**src/rtl/circle_raster_engine_if.sv**
```systemverilog
// Pixel stream port of circle_raster_engine: valid/ready handshake carrying one
// clipped pixel (x, y, colour) per transfer.
interface circle_raster_engine_if #(
  parameter int XW   = 8,
  parameter int YW   = 7,
  parameter int COLW = 3
) ();
  logic            px_valid;
  logic            px_ready;
  logic [XW-1:0]   px_x;
  logic [YW-1:0]   px_y;
  logic [COLW-1:0] px_colour;

  modport master (output px_valid, output px_x, output px_y, output px_colour, input px_ready);
  modport slave  (input px_valid, input px_x, input px_y, input px_colour, output px_ready);
endinterface

```
**src/rtl/circle_raster_engine.sv**
```systemverilog
// Midpoint circle rasteriser: walks one octant and streams 8-way mirrored, screen-clipped pixels.
// Defining CIRCLE_FILL_EN switches the emitter to four horizontal spans per step (filled disc).
module circle_raster_engine #(
  parameter int XW    = 8,
  parameter int YW    = 7,
  parameter int RW    = 6,
  parameter int COLW  = 3,
  parameter int X_MAX = 159,
  parameter int Y_MAX = 119
) (
  input  logic            clk,
  input  logic            rst,
  input  logic            start,
  input  logic [XW-1:0]   cx,
  input  logic [YW-1:0]   cy,
  input  logic [RW-1:0]   radius,
  input  logic [COLW-1:0] colour_in,
  output logic            busy,
  output logic            done,
  circle_raster_engine_if.master px
);

  localparam int MW = (XW > YW) ? XW : YW;
  localparam int CW = ((MW > RW) ? MW : RW) + 2;
  localparam int DW = RW + 3;
`ifdef CIRCLE_FILL_EN
  localparam int OW = 2;
`else
  localparam int OW = 3;
`endif

  localparam logic [OW-1:0]        OCT_LAST = {OW{1'b1}};
  localparam logic [OW-1:0]        OCT_ONE  = {{(OW-1){1'b0}}, 1'b1};
  localparam logic [RW:0]          ONE_W    = {{RW{1'b0}}, 1'b1};
  localparam logic signed [DW-1:0] D_THREE  = {{(DW-2){1'b0}}, 2'd3};
  localparam logic signed [DW-1:0] D_NEG    = {{(DW-3){1'b0}}, 3'd6};
  localparam logic signed [DW-1:0] D_POS    = {{(DW-4){1'b0}}, 4'd10};
  localparam logic signed [CW-1:0] XMAX_S   = CW'(X_MAX);
  localparam logic signed [CW-1:0] YMAX_S   = CW'(Y_MAX);

  typedef enum logic [2:0] {
    IDLE = 3'd0,
    INIT = 3'd1,
    EMIT = 3'd2,
    STEP = 3'd3,
    DONE = 3'd4
  } state_t;

  state_t                state_r, state_s;
  logic [XW-1:0]         cx_r, cx_s;
  logic [YW-1:0]         cy_r, cy_s;
  logic [RW-1:0]         rad_r, rad_s;
  logic [COLW-1:0]       col_r, col_s;
  logic [RW-1:0]         x_r, x_s, y_r, y_s;
  logic signed [DW-1:0]  d_r, d_s;
  logic [OW-1:0]         oct_r, oct_s;
  logic                  vld_r, busy_r, done_r;
  logic [XW-1:0]         px_x_r;
  logic [YW-1:0]         px_y_r;

  logic                  adv_s, cont_s, vis_s;
  logic [RW:0]           xn_w_s, yn_w_s;
  logic signed [RW:0]    diff_s;
  logic signed [DW-1:0]  d4x_s, d4xy_s;
  logic signed [CW-1:0]  pt_x_s, pt_y_s;
`ifdef CIRCLE_FILL_EN
  logic [RW:0]           pos_r, pos_s, span_end_s;
`endif

  // next-state, octant/span walk and midpoint error update
  always_comb begin
    state_s = state_r;
    cx_s    = cx_r;
    cy_s    = cy_r;
    rad_s   = rad_r;
    col_s   = col_r;
    x_s     = x_r;
    y_s     = y_r;
    d_s     = d_r;
    oct_s   = oct_r;
`ifdef CIRCLE_FILL_EN
    pos_s      = pos_r;
    span_end_s = {(oct_r[1] ? y_r : x_r), 1'b0};
`endif
    // an off-screen point is held with px_valid low and retires after one cycle
    adv_s   = vld_r ? px.px_ready : 1'b1;
    d4x_s   = $signed({1'b0, x_r, 2'b00});
    diff_s  = $signed({1'b0, x_r}) - $signed({1'b0, y_r});
    d4xy_s  = $signed({diff_s, 2'b00});
    xn_w_s  = {1'b0, x_r} + ONE_W;
    yn_w_s  = d_r[DW-1] ? {1'b0, y_r} : ({1'b0, y_r} - ONE_W);
    // y can wrap below zero (radius 0): the extra top bit terminates the walk
    cont_s  = !yn_w_s[RW] && (xn_w_s <= yn_w_s);
    case (state_r)
      IDLE: begin
        if (start) begin
          cx_s    = cx;
          cy_s    = cy;
          rad_s   = radius;
          col_s   = colour_in;
          state_s = INIT;
        end else begin
          state_s = IDLE;
        end
      end
      INIT: begin
        x_s     = {RW{1'b0}};
        y_s     = rad_r;
        d_s     = D_THREE - $signed({2'b00, rad_r, 1'b0});
        oct_s   = {OW{1'b0}};
`ifdef CIRCLE_FILL_EN
        pos_s   = {(RW+1){1'b0}};
`endif
        state_s = EMIT;
      end
      EMIT: begin
        if (adv_s) begin
`ifdef CIRCLE_FILL_EN
          if (pos_r == span_end_s) begin
            pos_s = {(RW+1){1'b0}};
            if (oct_r == OCT_LAST) begin
              oct_s   = {OW{1'b0}};
              state_s = STEP;
            end else begin
              oct_s = oct_r + OCT_ONE;
            end
          end else begin
            pos_s = pos_r + ONE_W;
          end
`else
          if (oct_r == OCT_LAST) begin
            oct_s   = {OW{1'b0}};
            state_s = STEP;
          end else begin
            oct_s = oct_r + OCT_ONE;
          end
`endif
        end else begin
          state_s = EMIT;
        end
      end
      STEP: begin
        x_s     = xn_w_s[RW-1:0];
        y_s     = yn_w_s[RW-1:0];
        d_s     = d_r[DW-1] ? (d_r + d4x_s + D_NEG) : (d_r + d4xy_s + D_POS);
        state_s = cont_s ? EMIT : DONE;
      end
      DONE: begin
        state_s = IDLE;
      end
      default: begin
        state_s = IDLE;
      end
    endcase
  end

  // candidate pixel for the point the walk is about to present, plus clip test
  always_comb begin
    logic signed [CW-1:0] xo, yo, cxo, cyo;
    xo  = $signed({{(CW-RW){1'b0}}, x_s});
    yo  = $signed({{(CW-RW){1'b0}}, y_s});
    cxo = $signed({{(CW-XW){1'b0}}, cx_r});
    cyo = $signed({{(CW-YW){1'b0}}, cy_r});
`ifdef CIRCLE_FILL_EN
    begin
      logic signed [CW-1:0] half, roff, poso;
      half   = oct_s[1] ? yo : xo;
      roff   = oct_s[1] ? xo : yo;
      poso   = $signed({{(CW-RW-1){1'b0}}, pos_s});
      pt_x_s = cxo - half + poso;
      pt_y_s = oct_s[0] ? (cyo - roff) : (cyo + roff);
    end
`else
    case (oct_s)
      3'd0:    begin pt_x_s = cxo + xo; pt_y_s = cyo + yo; end
      3'd1:    begin pt_x_s = cxo - xo; pt_y_s = cyo + yo; end
      3'd2:    begin pt_x_s = cxo + xo; pt_y_s = cyo - yo; end
      3'd3:    begin pt_x_s = cxo - xo; pt_y_s = cyo - yo; end
      3'd4:    begin pt_x_s = cxo + yo; pt_y_s = cyo + xo; end
      3'd5:    begin pt_x_s = cxo - yo; pt_y_s = cyo + xo; end
      3'd6:    begin pt_x_s = cxo + yo; pt_y_s = cyo - xo; end
      3'd7:    begin pt_x_s = cxo - yo; pt_y_s = cyo - xo; end
      default: begin pt_x_s = cxo;      pt_y_s = cyo;      end
    endcase
`endif
    vis_s = !pt_x_s[CW-1] && (pt_x_s <= XMAX_S) && !pt_y_s[CW-1] && (pt_y_s <= YMAX_S);
  end

  // state and walk registers
  always_ff @(posedge clk or negedge rst) begin
    if (!rst) begin
      state_r <= IDLE;
      cx_r    <= {XW{1'b0}};
      cy_r    <= {YW{1'b0}};
      rad_r   <= {RW{1'b0}};
      col_r   <= {COLW{1'b0}};
      x_r     <= {RW{1'b0}};
      y_r     <= {RW{1'b0}};
      d_r     <= {DW{1'b0}};
      oct_r   <= {OW{1'b0}};
`ifdef CIRCLE_FILL_EN
      pos_r   <= {(RW+1){1'b0}};
`endif
    end else begin
      state_r <= state_s;
      cx_r    <= cx_s;
      cy_r    <= cy_s;
      rad_r   <= rad_s;
      col_r   <= col_s;
      x_r     <= x_s;
      y_r     <= y_s;
      d_r     <= d_s;
      oct_r   <= oct_s;
`ifdef CIRCLE_FILL_EN
      pos_r   <= pos_s;
`endif
    end
  end

  // registered output stage; pixel data only reloads when a visible point is presented
  always_ff @(posedge clk or negedge rst) begin
    if (!rst) begin
      vld_r  <= 1'b0;
      busy_r <= 1'b0;
      done_r <= 1'b0;
      px_x_r <= {XW{1'b0}};
      px_y_r <= {YW{1'b0}};
    end else begin
      vld_r  <= (state_s == EMIT) && vis_s;
      busy_r <= (state_s == INIT) || (state_s == EMIT) || (state_s == STEP);
      done_r <= (state_s == DONE);
      if ((state_s == EMIT) && vis_s) begin
        px_x_r <= pt_x_s[XW-1:0];
        px_y_r <= pt_y_s[YW-1:0];
      end else begin
        px_x_r <= px_x_r;
        px_y_r <= px_y_r;
      end
    end
  end

  assign busy         = busy_r;
  assign done         = done_r;
  assign px.px_valid  = vld_r;
  assign px.px_x      = px_x_r;
  assign px.px_y      = px_y_r;
  assign px.px_colour = col_r;

endmodule

```
**src/flat_wrapper.sv**
```systemverilog
// flat-port wrapper written by rule: the top's interface ports become plain ports
module circle_raster_engine_flat 
#(
  parameter int XW    = 8,
  parameter int YW    = 7,
  parameter int RW    = 6,
  parameter int COLW  = 3,
  parameter int X_MAX = 159,
  parameter int Y_MAX = 119
)
  (clk, rst, start, cx, cy, radius, colour_in, busy, done, px_px_valid, px_px_x, px_px_y, px_px_colour, px_px_ready);
  circle_raster_engine_if #(.XW(XW), .YW(YW), .COLW(COLW)) px_i ();
  input  logic clk;
  input  logic rst;
  input  logic start;
  input  logic [XW-1:0] cx;
  input  logic [YW-1:0] cy;
  input  logic [RW-1:0] radius;
  input  logic [COLW-1:0] colour_in;
  output logic busy;
  output logic done;
  output wire logic [$bits(px_i.px_valid)-1:0] px_px_valid;
  output wire logic [$bits(px_i.px_x)-1:0] px_px_x;
  output wire logic [$bits(px_i.px_y)-1:0] px_px_y;
  output wire logic [$bits(px_i.px_colour)-1:0] px_px_colour;
  input wire logic [$bits(px_i.px_ready)-1:0] px_px_ready;
  assign px_px_valid = px_i.px_valid;
  assign px_px_x = px_i.px_x;
  assign px_px_y = px_i.px_y;
  assign px_px_colour = px_i.px_colour;
  assign px_i.px_ready = px_px_ready;
  circle_raster_engine #(.XW(XW), .YW(YW), .RW(RW), .COLW(COLW), .X_MAX(X_MAX), .Y_MAX(Y_MAX)) u_core (.clk(clk), .rst(rst), .start(start), .cx(cx), .cy(cy), .radius(radius), .colour_in(colour_in), .busy(busy), .done(done), .px(px_i));
endmodule
```
**config.mk**
```make
export PLATFORM = asap7
export DESIGN_NAME = circle_raster_engine_flat
export DESIGN_NICKNAME = d
export VERILOG_FILES = /design/src/rtl/circle_raster_engine_if.sv /design/src/rtl/circle_raster_engine.sv /design/src/flat_wrapper.sv
export SDC_FILE = /design/constraint.sdc
export NUM_CORES = 1
export LEC_CHECK = 0
export ABC_AREA = 1
export BUFFER_PORTS_ARGS = -buffer_cell BUFx2_ASAP7_75t_R
export CAP_MARGIN = 5
export CORE_MARGIN = 1
export CORE_UTILIZATION = 35
export CORNER = TC
export DETAILED_ROUTE_END_ITERATION = 6
export MAX_ROUTING_LAYER = M5
export SETUP_SLACK_MARGIN = 2.0
export SLEW_MARGIN = 0
export SYNTH_ARGS = -nofsm -noshare
export SYNTH_HDL_FRONTEND = slang
export SYNTH_SLANG_ARGS = --single-unit
```
**constraint.sdc**
```tcl
# times in ps, capacitances in fF
create_clock -name clk -period 730 [get_ports clk]
set_clock_uncertainty 5 [all_clocks]
set_input_delay 146 -clock clk [delete_from_list [all_inputs] [get_ports clk]]
set_output_delay 146 -clock clk [all_outputs]
set_load 1 [all_outputs]
```
=== After elaboration in Yosys (flattened, before gate mapping) ===
Cells that the tools add are included.

* Flip-flop bits (word level): 69
* Logic and storage cells: 87

* Muxes and demuxes: 16
* Reduce and logical (&&, ||, !) cells: 22
* Add/sub/neg operators: 17
* Order comparisons: 3
* Equality and inequality tests: 15

{| class="wikitable"
|+ Operators with widths
! kind !! number
|-
| 10-bit one-hot mux with 4 select lines || 2
|-
| 6-bit one-hot mux with 2 select lines || 2
|-
| 8-bit by 6-bit adder with 9-bit output || 2
|-
| 9-bit adder || 2
|-
| 3-bit by 2-bit == test with 1-bit output (second input constant) || 6
|-
| 3-bit == test (second input constant) || 6
|-
| 9-bit one-hot mux with 2 select lines || 1
|-
| 8-bit by 6-bit subtractor with 9-bit output || 2
|-
| 7-bit by 6-bit adder with 8-bit output || 2
|-
| 2-bit OR reduction || 8
|-
| 7-bit by 6-bit subtractor with 8-bit output || 2
|-
| 3-bit two-way mux || 5
|-
| 3-bit one-hot mux with 4 select lines || 1
|-
| 10-bit by 8-bit less-or-equal comparator with 1-bit output (second input constant) || 1
|-
| 10-bit by 9-bit less-or-equal comparator with 1-bit output (second input constant) || 1
|-
| 9-bit by 4-bit adder with 9-bit output (second input constant) || 1
|-
| 9-bit by 5-bit adder with 9-bit output (second input constant) || 1
|-
| 3-bit by 1-bit == test with 1-bit output (second input constant) || 3
|-
| 9-bit two-way mux || 1
|-
| 2-bit by 7-bit subtractor with 8-bit output (first input constant) || 1
|-
| 6-bit by 1-bit adder with 7-bit output (second input constant) || 1
|-
| 7-bit less-or-equal comparator || 1
|-
| 7-bit two-way mux || 1
|-
| 6-bit by 1-bit subtractor with 7-bit output (second input constant) || 1
|-
| 10 further kinds || 19
|}

=== Longest topological paths before layout ===
Gate-level depths: netlist of run 1.

* Depth in word-level cells: 12
* Mapped depth: 24
* Depth with buffers taken out: 22

=== Least setup slack after synthesis of run 1 ===
OpenSTA, ideal clock, no wires.

* Path kind: input to register
* Start point: input px_px_ready
* End point: register u_core.px_x_r[0], in the netlist u_core.px.px_x[0]
* Path buffers: 1
* Arrival time: 599.7 ps
* Library setup time: 21.1 ps
* Cell stages on the path: 19
* Data required time: 703.9 ps
* Slack: 104.2 ps
* Path through: INVx1 -> AOI21x1 -> NAND3x1 -> NOR2x1 -> OAI21x1 -> NAND2x2 -> AOI21x1 -> FAx1 -> NOR3x1 -> AOI21x1 -> OAI21x1 -> NOR2x1 -> INVx1 -> AOI21x1 -> NAND2x1 -> AND2x4 -> BUFx4f -> OAI21x1 -> NAND2x2

* Word-level cells in the longest chain between the ends: 11
* Elaborated cells on any way between the ends: 32
* Those cells by class: order compare (2); eq/ne (8); mux (7); reduce/logical (15)

{| class="wikitable"
|+ Ends and longest elaborated chain
! item !! RTL line !! source
|-
| start, declared || flat_wrapper.sv:26 || <nowiki>input wire logic [$bits(px_i.px_ready)-1:0] px_px_ready;</nowiki>
|-
| 1-bit two-way mux * || circle_raster_engine.sv:86 || <nowiki>adv_s = vld_r ? px.px_ready : 1'b1;</nowiki>
|-
| 3-bit two-way mux || circle_raster_engine.sv:117 || <nowiki>if (adv_s) begin</nowiki>
|-
| 3-bit one-hot mux with 2 select lines || circle_raster_engine.sv:94 || <nowiki>case (state_r)</nowiki>
|-
| 3-bit by 2-bit == test with 1-bit output (tied with other cells) || circle_raster_engine.sv:174 || <nowiki>case (oct_s)</nowiki>
|-
| 2-bit OR reduction (no line) || - ||
|-
| 10-bit one-hot mux with 4 select lines || circle_raster_engine.sv:174 ||
|-
| 10-bit by 9-bit less-or-equal comparator with 1-bit output or 1-bit zero test (tied branches) || circle_raster_engine.sv:186 || <nowiki>vis_s = !pt_x_s[CW-1] && (pt_x_s <= XMAX_S) && !pt_y_s[CW-1] && (pt_y_s <= YMAX_S);</nowiki>
|-
| 1-bit logical AND (3 in series) || circle_raster_engine.sv:186 ||
|-
| 1-bit logical AND || circle_raster_engine.sv:232 || <nowiki>if ((state_s == EMIT) && vis_s) begin</nowiki>
|-
| end signal, assigned || circle_raster_engine.sv:226 || <nowiki>px_x_r <= {XW{1'b0}};</nowiki>
|-
| end signal, assigned || circle_raster_engine.sv:233 || <nowiki>px_x_r <= pt_x_s[XW-1:0];</nowiki>
|-
| end signal, assigned || circle_raster_engine.sv:236 || <nowiki>px_x_r <= px_x_r;</nowiki>
|-
| end, declared || circle_raster_engine.sv:58 || <nowiki>logic [XW-1:0] px_x_r;</nowiki>
|}

Mark *: on every way between the ends. The rest lies on a longest branch, timed or not.
A chain may end at the register's enable or synchronous reset.

=== Worst setup path in the final report of run 1 ===
* Start point: register u_core.state_r[1]
* End point: register u_core.px_x_r[2], in the netlist u_core.px.px_x[2]

* Word-level cells in the longest chain between the ends: 10
* Elaborated cells on any way between the ends: 45
* Those cells by class: add/sub (8); order compare (2); eq/ne (11); mux (8); reduce/logical (16)

{| class="wikitable"
|+ Ends and longest elaborated chain
! item !! RTL line !! source
|-
| start, declared || circle_raster_engine.sv:49 || <nowiki>state_t state_r, state_s;</nowiki>
|-
| start signal, assigned || circle_raster_engine.sv:205 || <nowiki>state_r <= state_s;</nowiki>
|-
| branches (longest 10 deep; another with 10-bit by 9-bit less-or-equal comparator with 1-bit output) || - ||
|}

Parallel ways; which one is timed is not known.

==> reports/qor.yml, run 1 <==
antenna_cells_inserted: 0
element_type_at_the_critical_path_start: "register"
final-hold-violation-count: 0
clock_sink_count: 67
place.detailed.hpwl_mm: 1.714
cts_made_buffers: 9
clock-root-buffer: "BUFx4_ASAP7_75t_R"
hold_path_depth: 3
cts_post_setup_buffers_inserted: 0
synth-compound-area-share_pct: 23.83
synth_area_per_cell_sq_um: 0.1243
num_vias: 7056
m4_wirelength_um: 158
cp_slowest_stage_delay_ps: 91
worst-r2r-cell-count: 18
clock_tree_from_tritoncts: "done"
ff_latch_area_sq_um: 25.40
cell_with_the_largest_stage_delay_on_the_worst_path: "DFFASRHQNx1_ASAP7_75t_R"
globalRoutem2Util_pct: 19.39
ctsLongestPathBuffers: 2
clk_pin_slew_worst_paths_ps: 26
drcViolationCount: 0
drt-total-wl_mm: 2.119
crit_path_max_fanout: 15
layout-area-overhead-vs-synth_pct: 9.235
mostFrequentLayoutCell: "INVx1_ASAP7_75t_R"
crit_required_ps: 773
finalNonFillerCells: 1077
most_used_cells_in_the_layout_excluding_fill_and_tap_cells: "INVx1_ASAP7_75t_R (138), NOR2x1_ASAP7_75t_R (101), NAND2x1_ASAP7_75t_R (90), OAI21x1_ASAP7_75t_R (70)"
gr-usage-m3_pct: 13.32
post_synth_instance_area_sq_um: 104.7
async_reset_ff_share_pct: 100.0
timing_worst_slew_pin_value_ps: 234.0
post_cts_resized: 0
netlist-cell-type-count: 41
timing.critical_path.to_type: "register"
placement_rows: 63
cts_max_level: 3
remaining_global_route_overflow: 0
proportion_of_synthesized_chip_area_in_sequential_cells_pct: 24.27
timing.critical_path.depth: 18
grt_use_m4_pct: 1.543
achievable-frequency_mhz: 1481
arrival_ps: 718
drv.max_cap_violation_count: 0
final.period_utilization_pct: 92.47
cts.hold.buffers_added: 0
multi_input_area_sq_um: 68.93
post_synth_xor_area_fraction_pct: 6.742
synth-adder-area-share_pct: 6.213
synth_ff_type: "DFFASRHQNx1_ASAP7_75t_R"
postSynthRegisterBits: 67
boundaryPins: 49
regToRegSetupSlack_ps: 55
gr-max-usage-layer: "M2"
die_y_extent_um: 19.29
setup_violations: 0
synth.yosys.warnings: 1
dieArea_sq_um: 372.2
dp_cells: 1061
path_cells: "INVx1 > NAND2x2 > INVx2 > AO21x1 > NAND2x1 > FAx1 > INVx1 > MAJx2 > AOI21x1 > FAx1 > FAx1 > INVx1 > AO22x1 > AOI21x1 > NAND2x1 > NAND2x2 > NAND3x1 > NAND2x2"
wl_m2_um: 982
first_global_vias: 6515
slew_headroom_pct: 26.86
rsz0062_at_grt: "false"
first_pass_grt_wire_length_mm: 3.406
timing.setup.tns_ps: 0
setup.worst_path.class: "register to register"
gp_congestion: 0.6233
report.final.slew_viol_count: 0
port-buffer-count: 48
die_width_um: 19.29
synth-simple-area-share_pct: 29.07
critPathTopFamily: "simple AND/OR/NAND/NOR gates"
finish.utilization_pct: 39.02
core_sq_um: 293.0
detail_route.wl_per_cell_um: 1.968
combinational_family_with_the_most_area_after_synthesis: "simple AND/OR/NAND/NOR gates"
outcome: "complete, no violations"
layout.filler_cells: 1505
hp-class: "register to register"
initial_core_util_pct: 35.72
first_pass_iters: 4
layout-drive-gt1-share_pct: 22.40
cp_num_buf_inv: 4
synthesis.instances: 842
route.m3.wl_um: 954
antenna_left: 0
clkLatencyLatePin_ps: 66
via_density_per_instance: 6.552
grt_start_max_net_pins: 62
finalWorstPathRequiredPeriod_ps: 675.0
global_route.usage.total_pct: 9.454
dr.first_iter.drc_count: 197
nets: 1002
-- worst min-delay path, stage by stage (launching register included) --
cell                     delay, ps
DFFASRHQNx1_ASAP7_75t_R         55
INVx1_ASAP7_75t_R               12
OAI21x1_ASAP7_75t_R             10
NAND2x2_ASAP7_75t_R              8
-- routing by layer --
layer  share of wire [%]  vias to the layer above
M7                     0                        -
M6                     0                        0
M4                   7.5                       18
M5                   1.1                        0
M3                    45                      287
M1                     -                     2753
M2                    46                     3998
-- cell usage after synthesis (4+ instances only) --
cell                     number  share of area, %
BUFx6f_ASAP7_75t_R            5              0.70
BUFx2_ASAP7_75t_R            19               1.3
BUFx3_ASAP7_75t_R             5              0.42
XNOR2x2_ASAP7_75t_R          10               1.5
AOI211x1_ASAP7_75t_R          4              0.67
OR3x1_ASAP7_75t_R             4              0.33
XOR2x2_ASAP7_75t_R           34               5.2
NOR3x1_ASAP7_75t_R            8               1.2
AOI22x1_ASAP7_75t_R           9               1.3
INVx1_ASAP7_75t_R           138               5.8
AND2x2_ASAP7_75t_R           23               1.9
NAND2x2_ASAP7_75t_R          21               2.9
AOI21x1_ASAP7_75t_R          61               6.8
AND3x1_ASAP7_75t_R            7              0.59
AO21x1_ASAP7_75t_R           35               2.9
DFFASRHQNx1_ASAP7_75t_R      67                24
NAND3x1_ASAP7_75t_R          27               4.1
INVx2_ASAP7_75t_R             5              0.28
FAx1_ASAP7_75t_R             28               5.5
NOR2x2_ASAP7_75t_R           10               1.4
MAJx2_ASAP7_75t_R             6              0.75
AO221x1_ASAP7_75t_R          11               1.5
AO22x1_ASAP7_75t_R            5              0.63
OAI21x1_ASAP7_75t_R          70               7.8
OA21x2_ASAP7_75t_R           14               1.4
NOR2x1_ASAP7_75t_R          101               8.4
NAND2x1_ASAP7_75t_R          90               7.5
-- layout make-up --
type	instances	area share (%)
Clock buffer	10	0.9819
Clock inverter	6	0.6759
Inverter	149	6.006
Multi-Input combinational cell	591	60.29
Sequential cell	67	22.21
Tap cell	126	3.213
Tie cell	67	2.563
Timing Repair Buffer	61	4.055
-- cells by family after synthesis --
logic type               Yosys count
AO/OA/AOI/OAI                    216
buffers and inverters            183
flip-flops                        67
XOR/XNOR                          44
adder cells (fa/ha/maj)           34
AND/OR/NAND/NOR                  297
other                              1
-- final timing paths --
kind | from | end
worst max-delay path | u_core.state_r[1] | u_core.px.px_x[2]
worst min-delay path | u_core.px.px_y[5] | u_core.px.px_y[5]
worst max register to register | u_core.state_r[1] | u_core.px.px_x[2]
worst min register to register | u_core.px.px_y[5] | u_core.px.px_y[5]
max in group asynchronous | rst | u_core.px.px_y[0]
min in group asynchronous | rst | u_core.cy_r[3]
-- through the flow --
step                setup WS (ps)  hold WS (ps)  instance area, sq um
CTS                         51.98         61.61                 114.3
global placement            51.60         61.86                 112.4
global route                16.09         63.53                 114.3
floorplan                   104.2         63.22                 107.6
detailed placement          50.62         62.79                 112.4
finish                      54.96         61.48                 114.3
-- state kept, by name, indices dropped and copies added (netlist names) --
register,cells
u_core.busy,1
u_core.cx_r,8
u_core.cy_r,7
u_core.d_r,8
u_core.done,1
u_core.oct_r,3
u_core.px.px_colour,3
u_core.px.px_valid,1
u_core.px.px_x,8
u_core.px.px_y,7
u_core.rad_r,6
u_core.state_r,2
u_core.x_r,6
u_core.y_r,6
Power of run 1 is not shown: default switching activity piles up to over one toggle a cycle in this logic, so the estimate is an artifact.
==> run 2, diff against run 1 <==
CORE_MARGIN = 0.75   (was 1)
PLACE_DENSITY = 0.55   (was default)
==> run 2 against run 1 <==
Core utilization down 0.10 points. Largest cell class unchanged. Worst setup slack gained 6.8 ps. Final area is essentially flat.
==> reports/qor.yml, run 2 (synthesis gave the netlist of run 1 again) <==
outcome: "complete, no violations"  # unchanged
initial_core_util_pct: 35.61  # was 35.72%
core_sq_um: 293.9  # was 293.0 sq um
detail_route.wl_per_cell_um: 1.986  # was 1.968 um
setup.worst_path.class: "register to register"  # unchanged
nets: 1003  # was 1002
cts_post_setup_buffers_inserted: 0  # unchanged
die_y_extent_um: 18.79  # was 19.29 um
clock_sink_count: 67  # unchanged
critical_path.most_common_cell: "FAx1_ASAP7_75t_R"
die_width_um: 18.79  # was 19.29 um
worst-r2r-cell-count: 18  # unchanged
clkLatencyLatePin_ps: 67  # was 66 ps
first_pass_grt_wire_length_mm: 3.435  # was 3.406 mm
remaining_global_route_overflow: 0  # unchanged
num_vias: 6995  # was 7056
dieArea_sq_um: 353.2  # was 372.2 sq um
layout.filler_cells: 1564  # was 1505
cts_made_buffers: 9  # unchanged
achievable-frequency_mhz: 1496  # was 1481 MHz
place.detailed.hpwl_mm: 1.747  # was 1.714 mm
global_route.usage.total_pct: 10.18  # was 9.454%
cts_max_level: 3  # unchanged
rsz0062_at_grt: "false"  # unchanged
cell_with_the_largest_stage_delay_on_the_worst_path: "DFFASRHQNx1_ASAP7_75t_R"  # unchanged
via_density_per_instance: 6.489  # was 6.552
ctsLongestPathBuffers: 2  # unchanged
hold_path_depth: 3  # unchanged
post_cts_resized: 0  # unchanged
first_global_vias: 6499  # was 6515
slew_headroom_pct: 44.58  # was 26.86%
timing.critical_path.to_type: "register"  # unchanged
crit_path_max_fanout: 15  # unchanged
mostFrequentLayoutCell: "INVx1_ASAP7_75t_R"  # unchanged
setup_violations: 0  # unchanged
element_type_at_the_critical_path_start: "register"  # unchanged
layout-area-overhead-vs-synth_pct: 9.291  # was 9.235%
dr.first_iter.drc_count: 112  # was 197
arrival_ps: 711  # was 718 ps
gp_congestion: 0.6285  # was 0.6233
crit_required_ps: 773  # about the same
antenna_cells_inserted: 0  # unchanged
hp-class: "register to register"  # unchanged
final.period_utilization_pct: 91.55  # was 92.47%
timing.setup.tns_ps: 0  # unchanged
first_pass_iters: 4  # unchanged
antenna_left: 0  # unchanged
path_cells: "NOR2x2 > BUFx3 > NOR2x1 > AO21x1 > NAND2x1 > FAx1 > INVx1 > MAJx2 > AOI21x1 > FAx1 > FAx1 > XNOR2x2 > AO22x1 > AOI21x1 > NAND2x1 > NAND2x2 > NAND3x1 > NAND2x2"  # was INVx1 > NAND2x2 > INVx2 > AO21x1 > NAND2x1 > FAx1 > INVx1 > MAJx2 > AOI21x1 > FAx1 > FAx1 > INVx1 > AO22x1 > AOI21x1 > NAND2x1 > NAND2x2 > NAND3x1 > NAND2x2
drt-total-wl_mm: 2.141  # was 2.119 mm
cp_slowest_stage_delay_ps: 95  # was 91 ps
boundaryPins: 49  # unchanged
most_used_cells_in_the_layout_excluding_fill_and_tap_cells: "INVx1_ASAP7_75t_R (138), NOR2x1_ASAP7_75t_R (101), NAND2x1_ASAP7_75t_R (90), OAI21x1_ASAP7_75t_R (70)"  # unchanged
clock-root-buffer: "BUFx4_ASAP7_75t_R"  # unchanged
timing_worst_slew_pin_value_ps: 177.4  # was 234.0 ps
clock_tree_from_tritoncts: "done"  # unchanged
port-buffer-count: 48  # unchanged
drcViolationCount: 0  # unchanged
clk_pin_slew_worst_paths_ps: 26  # about the same
grt_start_max_net_pins: 50  # was 62
report.final.slew_viol_count: 0  # unchanged
layout-drive-gt1-share_pct: 22.48  # was 22.40%
placement_rows: 63  # unchanged
finalWorstPathRequiredPeriod_ps: 668.3  # was 675.0 ps
cts.hold.buffers_added: 0  # unchanged
drv.max_cap_violation_count: 0  # unchanged
final-hold-violation-count: 0  # unchanged
==> run 2: final cells by class <==
class,instances,area (sq um),share of cell area (%)
Multi-Input combinational cell,591,68.93,60.26
Sequential cell,67,25.40,22.20
Inverter,149,6.867,6.003
Timing Repair Buffer,62,4.724,4.129
Tap cell,126,3.674,3.212
Tie cell,67,2.931,2.562
Clock buffer,12,1.502,1.313
Clock inverter,4,0.3645,0.3186
==> run 2: final timing paths <==
check	slack, ps	endpoint	start
max in group asynchronous	512	u_core.x_r[0]	rst
worst max register to register	62	u_core.px.px_x[1]	u_core.state_r[0]
min in group asynchronous	95	u_core.d_r[6]	rst
worst min-delay path	61	u_core.px.px_y[3]	u_core.px.px_y[3]
worst max-delay path	62	u_core.px.px_x[1]	u_core.state_r[0]
worst min register to register	61	u_core.px.px_y[3]	u_core.px.px_y[3]
==> run 2: routing by layer <==
metal	up-vias	wire length, um	GRT usage [%]
M1	2753	-	-
M2	3971	1014	20.80
M3	249	977	14.58
M4	22	125	1.564
M5	0	23	1.245
M6	0	0	-
M7	-	0	-
==> run 2: critical path: cells and delay by family (launching register included) <==
| kind | cells | cell delay [ps] |
|---|---|---|
| AOI/OAI and AO/OA | 4 | 105 |
| xor gates and xnor gates | 1 | 41 |
| adders and majority gates | 4 | 127 |
| buffers and inverters | 2 | 65 |
| DFF | 1 | 95 |
| and+or+nand+nor | 7 | 204 |
==> run 2: stage by stage <==
step / hold slack, ps / std cells / instance area [sq um] / util, % / worst slack [ps]
after floorplan: 63.22 / 908 / 107.6 / - / 104.2
after global placement: 62.47 / 1062 / 112.5 / 38.28 / 59.69
after detailed placement: 62.58 / 1062 / 112.5 / 38.28 / 51.83
after CTS: 61.87 / 1078 / 114.4 / 38.92 / 61.95
after global routing: 62.98 / 1078 / 114.4 / 38.92 / 28.75
final: 61.19 / 1078 / 114.4 / 38.92 / 61.71
Power of run 2 is left out for the same reason.
==> run 3, diff against run 2 <==
CAP_MARGIN = default   (was 5)
PLACE_DENSITY = 0.57   (was 0.55)
clock period = 565 ps   (was 730 ps; I/O delays follow)
==> run 3 against run 2 <==
Fmax grew 20%. Die area is the same. Register-to-register slack lost 52 ps. Global-route usage grew 0.37 points. Worst hold slack lost 3.3 ps. Non-clock buffer count grew 117. Critical path type unchanged. Critical path depth grew 5. Clock-buffer cell count shrank 2. First-iteration DRC count grew 4.5%. Core utilization grew 4.3 points. Wire length grew 4.7%. Final cell count grew 11%.
==> reports/qor.yml, run 3 (synthesis gave the netlist of run 1 again) <==
layout.filler_cells: 1588  # was 1564
finish.utilization_pct: 43.19  # was 38.92%
rsz0062_at_grt: "true"  # was false
final-hold-violation-count: 0  # unchanged
remaining_global_route_overflow: 0  # unchanged
timing.critical_path.to_type: "register"  # unchanged
global_route.usage.total_pct: 10.55  # was 10.18%
final.period_utilization_pct: 98.25  # was 91.55%
antenna_left: 0  # unchanged
ff_latch_area_sq_um: 25.40  # unchanged
place.detailed.hpwl_mm: 1.859  # was 1.747 mm
crit_path_max_fanout: 13  # was 15
regToRegSetupSlack_ps: 10  # was 62 ps
cts_max_level: 3  # unchanged
finalWorstPathRequiredPeriod_ps: 555.1  # was 668.3 ps
outcome: "complete, no violations"  # unchanged
boundaryPins: 49  # unchanged
element_type_at_the_critical_path_start: "register"  # unchanged
slew_headroom_pct: 46.18  # was 44.58%
crit_required_ps: 608  # was 773 ps
setup_violations: 0  # unchanged
clkLatencyLatePin_ps: 66  # was 67 ps
clk_pin_slew_worst_paths_ps: 27  # was 26 ps
num_vias: 7451  # was 6995
path_cells: "INVx4 > NOR2x2 > BUFx3 > INVx6 > BUFx6f > NAND2x1 > OAI21x1 > NOR2x2 > INVx3 > NAND2x1 > NOR2x1 > OAI21x1 > INVx2 > FAx1 > XNOR2x2 > AOI22x1 > OAI21x1 > NAND2x1 > NOR2x1 > AOI21x1 > BUFx6f > NAND3x1 > NAND2x2"  # was NOR2x2 > BUFx3 > NOR2x1 > AO21x1 > NAND2x1 > FAx1 > INVx1 > MAJx2 > AOI21x1 > FAx1 > FAx1 > XNOR2x2 > AO22x1 > AOI21x1 > NAND2x1 > NAND2x2 > NAND3x1 > NAND2x2
grt_start_max_net_pins: 50  # unchanged
cts_made_buffers: 9  # unchanged
dp_cells: 1159  # was 1062
first_global_vias: 6865  # was 6499
layout-area-overhead-vs-synth_pct: 21.28  # was 9.291%
die_width_um: 18.79  # unchanged
nets: 1120  # was 1003
placement_rows: 63  # unchanged
hp-class: "input pin to register"  # was register to register
drt-total-wl_mm: 2.241  # was 2.141 mm
drcViolationCount: 0  # unchanged
clock_sink_count: 67  # unchanged
clock_tree_from_tritoncts: "done"  # unchanged
initial_core_util_pct: 35.61  # unchanged
multi_input_area_sq_um: 70.01  # was 68.93 sq um
worst_hold_slack_ps: 57.93  # was 61.19 ps
detail_route.wl_per_cell_um: 1.875  # was 1.986 um
clock-root-buffer: "BUFx4_ASAP7_75t_R"  # unchanged
arrival_ps: 598  # was 711 ps
layout-drive-gt1-share_pct: 32.55  # was 22.48%
core_sq_um: 293.9  # unchanged
drv.max_cap_violation_count: 0  # unchanged
cp_slowest_stage_delay_ps: 73  # was 95 ps
cell_with_the_largest_stage_delay_on_the_worst_path: "DFFASRHQNx1_ASAP7_75t_R"  # unchanged
dr.first_iter.drc_count: 117  # was 112
port-buffer-count: 48  # unchanged
first_pass_grt_wire_length_mm: 3.573  # was 3.435 mm
finalNonFillerCells: 1195  # was 1078
mostFrequentLayoutCell: "INVx1_ASAP7_75t_R"  # unchanged
dieArea_sq_um: 353.2  # unchanged
first_pass_iters: 3  # was 4
achievable-frequency_mhz: 1801  # was 1496 MHz
report.final.slew_viol_count: 0  # unchanged
ctsLongestPathBuffers: 2  # unchanged
most_used_cells_in_the_layout_excluding_fill_and_tap_cells: "INVx1_ASAP7_75t_R (132), BUFx3_ASAP7_75t_R (112), NOR2x1_ASAP7_75t_R (101), NAND2x1_ASAP7_75t_R (87), OAI21x1_ASAP7_75t_R (70)"  # was INVx1_ASAP7_75t_R (138), NOR2x1_ASAP7_75t_R (101), NAND2x1_ASAP7_75t_R (90), OAI21x1_ASAP7_75t_R (70)
die_y_extent_um: 18.79  # unchanged
antenna_cells_inserted: 0  # unchanged
gp_congestion: 0.6463  # was 0.6285
setup.worst_path.class: "register to register"  # unchanged
via_density_per_instance: 6.235  # was 6.489
timing_worst_slew_pin_value_ps: 172.2  # was 177.4 ps
run 3: critical path, delay by kind of cell, from the launching register on:
family | cells | cell delay (ps)
compound gates | 5 | 104
xor+xnor | 1 | 43
fa+ha+maj | 1 | 26
buf+inv | 7 | 131
flops | 1 | 73
simple gates | 9 | 146
run 3: repair_timing:
item | 4_1_cts | 5_1_grt
hold buffers | 0 | 0
gates cloned | 0 | 3
endpoints found under the setup margin | 2 | 17
setup buffers | 0 | 17
pin swaps | 1 | 28
resized for setup | 1 | 22
endpoints found under the hold margin | 0 | 0
run 3: path summary, 6_finish.rpt:
| path | startpoint | to | depth (start not counted) |
|---|---|---|---|
| max in group asynchronous | rst | u_core.cy_r[2] | 2 |
| max | u_core.done | u_core.px.px_x[1] | 23 |
| min in group asynchronous | rst | u_core.d_r[5] | 1 |
| min reg2reg | u_core.px.px_y[2] | u_core.px.px_y[2] | 3 |
| min | radius[0] | u_core.rad_r[0] | 2 |
| max reg2reg | u_core.done | u_core.px.px_x[1] | 23 |
run 3: layout make-up:
| cell class | instances | share of cell area [%] |
|---|---|---|
| repair buffers | 179 | 12.66 |
| multi-input cells | 591 | 55.15 |
| tie cells | 67 | 2.308 |
| clock buffers | 10 | 0.8843 |
| flip-flops and latches | 67 | 20.01 |
| inverters | 149 | 5.490 |
| clock inverters | 6 | 0.6087 |
| well taps | 126 | 2.894 |
run 3: metal layers:
metal  wire, um  part of all wire, %  vias to the layer above  track usage, %
M1            -                    -                     2982               -
M2         1037                   46                     4209           21.28
M3         1056                   47                      245           15.41
M4          125                  5.6                       15           1.598
M5           22                 0.98                        0           1.233
M6            0                    0                        0               -
M7            0                    0                        -               -
run 3: metrics by stage:
step                      cell area, sq um  setup TNS (ps)  setup slack (ps)
final                                126.9               0             9.887
after global routing                 126.9          -139.7            -11.77
after CTS                            124.1               0             2.422
after detailed placement             122.2          -136.7            -11.10
after global placement               122.2          -79.54            -7.794
after floorplan                      107.9          -458.5            -39.75
Power of run 3 is left out for the same reason.
